<file path="config.mk">
export PLATFORM = ihp-sg13g2
export DESIGN_NAME = serial_twos_complementer_p
export DESIGN_NICKNAME = d
export VERILOG_FILES = /design/src/rtl/serial_twos_complementer_p.sv
export SDC_FILE = /design/constraint.sdc
export NUM_CORES = 1
export LEC_CHECK = 0
export BUFFER_PORTS_ARGS = -buffer_cell sg13g2_buf_2
export CAP_MARGIN = 0
export CORE_UTILIZATION = 30
export CTS_BUF_LIST = sg13g2_buf_4 sg13g2_buf_8
export DETAILED_ROUTE_END_ITERATION = 16
export GPL_TIMING_DRIVEN = 0
export PLACE_DENSITY = 0.51
export REMOVE_ABC_BUFFERS = 1
export SLEW_MARGIN = 40
export SYNTH_ARGS = -nofsm -noshare
export SYNTH_HDL_FRONTEND = slang
export SYNTH_SLANG_ARGS = --single-unit
export TNS_END_PERCENT = 10
</file>
<file path="constraint.sdc">
create_clock -name clk -period 1.2 [get_ports clk]
set_clock_uncertainty 0.2 [all_clocks]
set_input_delay 0.36 -clock clk [delete_from_list [all_inputs] [get_ports clk]]
set_output_delay 0.36 -clock clk [all_outputs]
set_load 0.02 [all_outputs]
</file>
<file path="src/rtl/serial_twos_complementer_p.sv">
// Bit-serial pass / one's / two's complement / absolute-value unit.
// The word is shifted LSB-first through one inverter, half-adder and carry flop, and re-enters at the MSB.
module serial_twos_complementer_p #(
  parameter int WIDTH = 4
) (
  input  logic             clk,
  input  logic             rst,
  input  logic             start,
  input  logic [1:0]       mode,
  input  logic [WIDTH-1:0] data_in,
  output logic             busy,
  output logic             done,
  output logic [WIDTH-1:0] result,
  output logic             ser_out,
  output logic             ser_valid,
  output logic             ovf,
  output logic             cout
);

  localparam int CNT_W = $clog2(WIDTH + 1);

  localparam logic [1:0] ST_IDLE = 2'd0;
  localparam logic [1:0] ST_RUN  = 2'd1;
  localparam logic [1:0] ST_DONE = 2'd2;

  localparam logic [1:0] M_ONES = 2'b01;
  localparam logic [1:0] M_NEG  = 2'b10;
  localparam logic [1:0] M_ABS  = 2'b11;

  localparam logic [WIDTH-1:0] MOST_NEG = {1'b1, {(WIDTH - 1){1'b0}}};
  localparam logic [CNT_W-1:0] LAST_CNT = CNT_W'(WIDTH - 1);

  logic [1:0]       state_q,    state_d;
  logic [WIDTH-1:0] sreg_q,     sreg_d;
  logic             carry_q,    carry_d;
  logic             inv_q,      inv_d;
  logic [CNT_W-1:0] cnt_q,      cnt_d;
  logic [WIDTH-1:0] result_q,   result_d;
  logic             ovf_q,      ovf_d;
  logic             ovf_pend_q, ovf_pend_d;
  logic             cout_q,     cout_d;

  logic bit_b;
  logic bit_s;
  logic carry_nx;
  logic accept;
  logic eff_neg;

  always_comb begin
    bit_b    = sreg_q[0] ^ inv_q;
    bit_s    = bit_b ^ carry_q;
    carry_nx = bit_b & carry_q;
    accept   = start && (state_q != ST_RUN);
    // ABS resolves to NEG only for negative operands, otherwise it is a plain pass
    eff_neg  = (mode == M_NEG) || ((mode == M_ABS) && data_in[WIDTH-1]);

    state_d    = state_q;
    sreg_d     = sreg_q;
    carry_d    = carry_q;
    inv_d      = inv_q;
    cnt_d      = cnt_q;
    result_d   = result_q;
    ovf_d      = ovf_q;
    ovf_pend_d = ovf_pend_q;
    cout_d     = cout_q;

    case (state_q)
      ST_RUN: begin
        sreg_d  = {bit_s, sreg_q[WIDTH-1:1]};
        carry_d = carry_nx;
        cnt_d   = cnt_q + CNT_W'(1);
        if (cnt_q == LAST_CNT) begin
          state_d  = ST_DONE;
          result_d = {bit_s, sreg_q[WIDTH-1:1]};
          ovf_d    = ovf_pend_q;
          cout_d   = carry_nx;
        end
      end
      default: begin
        if (accept) begin
          state_d    = ST_RUN;
          sreg_d     = data_in;
          cnt_d      = '0;
          carry_d    = eff_neg;
          inv_d      = eff_neg || (mode == M_ONES);
          ovf_pend_d = eff_neg && (data_in == MOST_NEG);
        end else begin
          state_d = ST_IDLE;
        end
      end
    endcase
  end

  always_ff @(posedge clk) begin
    if (rst) begin
      state_q    <= ST_IDLE;
      sreg_q     <= '0;
      carry_q    <= 1'b0;
      inv_q      <= 1'b0;
      cnt_q      <= '0;
      result_q   <= '0;
      ovf_q      <= 1'b0;
      ovf_pend_q <= 1'b0;
      cout_q     <= 1'b0;
    end else begin
      state_q    <= state_d;
      sreg_q     <= sreg_d;
      carry_q    <= carry_d;
      inv_q      <= inv_d;
      cnt_q      <= cnt_d;
      result_q   <= result_d;
      ovf_q      <= ovf_d;
      ovf_pend_q <= ovf_pend_d;
      cout_q     <= cout_d;
    end
  end

  assign busy      = (state_q == ST_RUN);
  assign done      = (state_q == ST_DONE);
  assign result    = result_q;
  assign ser_out   = busy & bit_s;
  assign ser_valid = busy;
  assign ovf       = ovf_q;
  assign cout      = cout_q;

endmodule
</file>
==> impl_metrics.csv, run 1 <==
group,metric,value,unit
place,io_buffers,18,
critical_path,required,0.64,ns
grt,grt_start_max_net_pins,9,
floorplan,fp.dieW,107,um
sta,setup_viol,5,
clock_network,clock_sink_count,18,
grt,antenna_found_initial,0,
clock_network,numCtsBuffers,5,
critical_path,crit_path_frequent_cell,"xnor2_1",
place,dp_slack,-0.253,ns
hold_path,hold_class,"reg2reg",
synth,syn_area,1580,um^2
synth,synth_cell_types,23,
sta,fin_crit_sh,122,%
power_and_ir_drop,p_leak,177,nW
critical_path,crit_path_max_incr_delay,0.19,ns
synth,syn_avg_cell_area,16.8,um^2
synth,synth_area_leaders,"dfrbpq_1 (56%), o21ai_1 (5.8%), nor2_1 (5.5%), mux2_1 (4.6%), nand2_1 (4.6%)",
floorplan,ios,19,
grt,grt_pass1_vias,862,
sta,period_needed,1.47,ns
clock_network,clock_path_buffers,2,
routing,route.vias.total,769,
critical_path,critical_path_class,"reg2out",
synth,synth_flop_cell,"dfrbpq_1",
sta,rsz0062_at_grt,"yes",
routing,drt-vias-per-instance,4.96,
finish,drive_above_1_share,24.5,%
routing,wirelength,3050,um
floorplan,initial_utilization,32.2,%
clock_network,cts_tree,"built",
floorplan,die_y,107,um
critical_path,cp_num_cells,5,
floorplan,taps,0,
power_and_ir_drop,vdd_drop_max,5560,uV
power_and_ir_drop,power_density,595,nW/um^2
finish,diodes,0,
clock_network,clock_latency,0.19,ns
critical_path,critPathSlowestCell,"dfrbpq_2",
clock_network,clkSlewWorstSetupHoldPaths,0.04,ns
grt,grt_pass1_wl,5070,um
sta,drv_slew,0,
sta,fmax,0.681,GHz
clock_network,cts_max_level,2,
synth,ys_ff_latch,18,
sta,hold_viol_final,0,
hold_path,min_path_cells,2,
critical_path,critPathTopFamily,"XOR/XNOR gates",
critical_path,worst-r2r-cell-count,13,
critical_path,crit_chain,"xnor2_1 > buf_1 > xnor2_1 > and2_1 > buf_8",
sta,fin_ws,-0.268,ns
run_status,violations,"setup timing",
routing,firstDrtPassIters,4,
synth,synth.top_cell.area_share,55.9,%
critical_path,path_max_fanout,2,
finish,syn_to_final_growth,37.9,%
place,dp_hpwl,2100,um
power_and_ir_drop,p_total,1.29,mW
synth,synth.top_cells.by_count,"dfrbpq_1 (18), nor2_1 (12), nand2_1 (10), o21ai_1 (10)",
sta,slew_headroom,88.4,%
flow_run,cap_violations,0,
critical_path,worstSetupStartpointType,"flop",
place,routabilityCongestion,0.484,
synth,synth_cells,94,
synth,synth.most_common_cell,"dfrbpq_1",
grt,gr-usage-all-layers,4.25,%
sta,tightest_slew,0.290,ns
critical_path,critPathCaptureType,"output port",
routing,dr.first_iter.drc_count,83,
synth,ys_seq_area_share,55.9,%
sta,fanout_violations,0,
routing,drc,0,
clock_network,clockRootBuffer,"buf_4",
synth,yosysTopAreaCell,"dfrbpq_1",
synth,ys_warn_count,1,
critical_path,path_buf_inv,2,
floorplan,core_area,4900,um^2
routing,wire_per_inst,19.7,um
finish,nNetsFinal,164,
critical_path,cp.arrival,0.91,ns
floorplan,row_count,18,
routing,route.antenna.remaining_nets,0,
grt,overflow,0,
run_status,status,"finished, violations left",
floorplan,die_area,11600,um^2
-- sequential cells by signal, indices dropped and copies added (netlist names) --
| signal | count |
|---|---|
| ovf_pend_q | 1 |
| sreg_q | 4 |
| cout | 1 |
| result | 4 |
| ovf | 1 |
| carry_q | 1 |
| inv_q | 1 |
| state_q | 2 |
| cnt_q | 3 |
-- layout by cell type, fill, tap and decap left out --
master	instances
a21oi_1	7
and2_1	2
buf_1	16
buf_2	19
buf_4	8
buf_8	3
dfrbpq_1	15
dfrbpq_2	3
inv_1	9
inv_4	1
mux2_1	4
nand2_1	10
nand2b_1	2
nand2b_2	2
nand3_1	1
nand3b_1	2
nand4_1	1
nor2_1	11
nor2_2	1
nor2b_1	1
nor3_1	4
nor4_1	1
nor4_2	1
o21ai_1	10
or3_1	1
tiehi	18
xnor2_1	2
-- logic make-up after synthesis --
kind of cell           Yosys count  share of synthesized area [%]
AND/OR/NAND/NOR                 40                           22.6
other                            1                          0.460
flip-flops                      18                           55.9
buffers and inverters           12                           4.83
AO/OA/AOI/OAI                   17                           9.78
multiplexers                     4                           4.60
XOR/XNOR                         2                           1.84
-- per-layer routing --
layer / wire length, um / global-route usage (%) / share of wire, % / vias up
Metal1: - / - / - / 428
Metal3: 1350 / 6.65 / 44 / 16
Metal2: 1630 / 10.9 / 53 / 325
Metal5: 0 / 0 / 0 / -
Metal4: 76 / 0 / 2.5 / 0
-- final timing paths --
kind	startpoint	to	slack (ns)
worst max-delay path	inv_q$_SDFFE_PP0P_	ser_out	-0.27
worst min-delay path	result[2]$_SDFFE_PP0P_	result[2]$_SDFFE_PP0P_	0.1
worst max register to register	inv_q$_SDFFE_PP0P_	carry_q$_SDFFE_PP0P_	-0.23
worst min register to register	result[2]$_SDFFE_PP0P_	result[2]$_SDFFE_PP0P_	0.1
-- stage by stage --
stage                     TNS, ns  std cells  cell area, um^2  util [%]  hold slack [ns]
after floorplan           -0.0324        107             1670         -           0.0626
after global placement      -1.04        125             1830      37.4           0.0834
after detailed placement    -2.75        131             1880      38.3           0.0899
after CTS                   -1.51        153             2120      43.4            0.103
after global routing        -1.56        155             2170      44.4            0.121
final                       -1.03        155             2170      44.4           0.0970
-- worst reg2reg max path: stages, from the launching register on --
cell      delay (ns)
dfrbpq_2        0.19
xnor2_1         0.12
buf_1           0.09
buf_1           0.07
buf_1           0.07
buf_1           0.07
buf_1           0.06
buf_1           0.06
buf_1           0.06
buf_1           0.06
buf_2           0.07
nor2_1          0.03
o21ai_1         0.09
a21oi_1         0.07
-- area by class of cell --
type | instances | area [um^2]
fill | 326 | 2730
sequential | 18 | 887
multi-input combinational | 63 | 621
timing repair buffer | 41 | 403
tie | 18 | 131
clock buffer | 5 | 72.6
inverter | 8 | 49.0
clock inverter | 2 | 10.9
-- what timing repair did --
item                       in CTS  in global routing
gates cloned                    0                  0
pin swaps                       3                  9
hold buffers                    0                  0
setup buffers                  15                  2
setup endpoints to repair      14                 16
resized for setup              10                 11
-- where the power goes --
group / switching, mW / internal, mW
Sequential: 0.00913 / 0.837
Clock: 0.140 / 0.158
Combinational: 0.0726 / 0.0775
No activity file was read; power rests on OpenSTA's default activity.
==> run 2, diff against run 1 <==
--- a/config.mk
+++ b/config.mk
@@ -5,13 +5,15 @@
 export SDC_FILE = /design/constraint.sdc
 export NUM_CORES = 1
 export LEC_CHECK = 0
-export BUFFER_PORTS_ARGS = -buffer_cell sg13g2_buf_2
 export CAP_MARGIN = 0
+export CELL_PAD_IN_SITES_DETAIL_PLACEMENT = 1
+export CELL_PAD_IN_SITES_GLOBAL_PLACEMENT = 2
 export CORE_UTILIZATION = 30
 export CTS_BUF_LIST = sg13g2_buf_4 sg13g2_buf_8
 export DETAILED_ROUTE_END_ITERATION = 16
+export DONT_BUFFER_PORTS = 1
 export GPL_TIMING_DRIVEN = 0
-export PLACE_DENSITY = 0.51
+export PLACE_DENSITY = 0.65
 export REMOVE_ABC_BUFFERS = 1
 export SLEW_MARGIN = 40
 export SYNTH_ARGS = -nofsm -noshare
==> run 2 against run 1 <==
Utilization shrank 5.5 points; via count shrank 14%; hold slack lost 0.076 ns; final area shrank 12%; largest cell class unchanged; flip-flop and latch count is the same; final cell count shrank 18%; the run still ends with setup timing unresolved.
==> impl_metrics.csv, run 2 (synthesis results as in run 1) <==
group,metric,value,unit
routing,drc,0,
grt,grt_pass1_wl,4570,um
power_and_ir_drop,vdd_drop_max,3070,uV
critical_path,required,0.64,ns
finish,drive_above_1_share,10.2,%
critical_path,worstSetupStartpointType,"flop",
finish,final_cell_mix,"tiehi (18), dfrbpq_1 (17), nor2_1 (12)",
grt,gr-usage-all-layers,4.01,%
floorplan,die_y,107,um
finish,final_area,1900,um^2
floorplan,ios,19,
routing,wire_per_inst,22.9,um
sta,fin_ws,-0.213,ns
sta,hold_viol_final,0,
finish,multi_input_area,613,um^2
power_and_ir_drop,p_leak,182,nW
hold_path,min_path_cells,1,
clock_network,clock_latency,0.19,ns
floorplan,taps,0,
place,dp_hpwl,2100,um
power_and_ir_drop,power_density,657,nW/um^2
sta,slew_headroom,87.6,%
critical_path,cp.arrival,0.85,ns
clock_network,numCtsBuffers,5,
sta,rsz0062_at_grt,"yes",
place,placed_area,1680,um^2
sta,setup_viol,3,
routing,wirelength,2910,um
finish,nNetsFinal,136,
sta,holdWs,0.0209,ns
hold_path,min-delay-start,"rst",
clock_network,cts_tree,"built",
sta,tightest_slew,0.310,ns
finish,syn_to_final_growth,20.7,%
power_and_ir_drop,p_total,1.25,mW
critical_path,critical_path_class,"reg2out",
hold_path,hold_path_end,"inv_q$_SDFFE_PP0P_",
critical_path,worst-r2r-cell-count,12,
grt,overflow,0,
routing,drt-vias-per-instance,5.20,
finish,diodes,0,
finish,seqCellArea,884,um^2
flow_run,cap_violations,0,
floorplan,fp.dieW,107,um
critical_path,path_max_fanout,2,
floorplan,row_count,18,
grt,grt_pass1_vias,728,
routing,route.vias.total,661,
sta,fin_crit_sh,118,%
clock_network,clock_path_buffers,2,
sta,fanout_violations,0,
routing,route.antenna.remaining_nets,0,
floorplan,die_area,11600,um^2
place,io_buffers,0,
sta,period_needed,1.41,ns
grt,grt_start_max_net_pins,13,
clock_network,clock_sink_count,18,
sta,drv_slew,0,
sta,fmax,0.708,GHz
routing,firstDrtPassIters,2,
run_status,violations,"setup timing",
run_status,status,"finished, violations left",
clock_network,cts_max_level,2,
critical_path,critPathCaptureType,"output port",
hold_path,hold_class,"in2reg",
place,routabilityCongestion,0.479,
critical_path,reg2reg_from,"inv_q$_SDFFE_PP0P_",
finish,layout_commonest_cell,"tiehi",
clock_network,postCtsHoldBufs,0,
finish,fillers,359,
floorplan,initial_utilization,32.2,%
sta,fin_setup_tns,-0.559,ns
critical_path,regToRegSetupSlack,-0.19,ns
clock_network,clkSlewWorstSetupHoldPaths,0.04,ns
finish,fin_cells,127,
place,dp_cells,109,
routing,dr.first_iter.drc_count,22,
clock_network,clockRootBuffer,"buf_4",
critical_path,r2r-end,"carry_q$_SDFFE_PP0P_",
floorplan,core_area,4900,um^2
grt,antenna_found_initial,0,
-- run 2: cell types whose count changed in the layout (fill, tap and decap cells not counted), moves of 2 or more --
cell / delta
buf_1: -6
buf_2: -18
buf_4: -2
buf_8: -2
dfrbpq_1: +2
dfrbpq_2: -2
-- run 2: metrics by stage --
stage	worst slack (ns)	util, %
floorplan	-0.0324	-
global placement	-0.206	34.1
detailed placement	-0.193	34.4
CTS	-0.183	38.1
global route	-0.284	38.9
finish	-0.213	38.9
-- run 2: per-layer routing --
metal,global-route usage [%],wire length [um],up-vias
Metal3,7.14,1480,4
Metal5,0,0,-
Metal1,-,-,373
Metal4,0,2,0
Metal2,9.11,1440,284
-- run 2: timing repair --
action,4_1_cts,5_1_grt
pin swaps,4,4
setup buffers,10,1
setup endpoints to repair,14,14
resized for setup,8,3
-- run 2: worst max-delay path by stage --
stage	start	end	slack [ns]	depth (start not counted)
2_1_floorplan	state_q[1]$_SDFFE_PP0P_	ser_out	-0.03	3
3_3_place_gp	state_q[1]$_SDFFE_PP0P_	ser_out	-0.21	3
3_5_place_dp	state_q[1]$_SDFFE_PP0P_	cnt_q[2]$_SDFFE_PP0P_	-0.19	6
4_1_cts	sreg_q[0]$_SDFFE_PP0P_	ser_out	-0.18	3
5_1_grt	inv_q$_SDFFE_PP0P_	ser_out	-0.28	4
6_report	inv_q$_SDFFE_PP0P_	ser_out	-0.21	4
-- run 2: critical path, stage by stage, from the launching register on --
cell	delay, ns
dfrbpq_1	0.20
xnor2_1	0.11
buf_1	0.10
xnor2_1	0.10
and2_2	0.16
-- run 2: where the power goes --
part / internal (mW) / total [mW] / switching, mW
sequential: 0.836 / 0.845 / 0.00930
clock: 0.158 / 0.296 / 0.138
combinational: 0.0521 / 0.110 / 0.0583
-- run 2: cell type report --
cell class                 instances  area share [%]
sequential                        18            46.4
timing repair buffer              13            6.29
multi-input combinational         63            32.2
inverter                           8            3.81
clock inverter                     2           0.572
clock buffer                       5            3.81
tie                               18            6.86
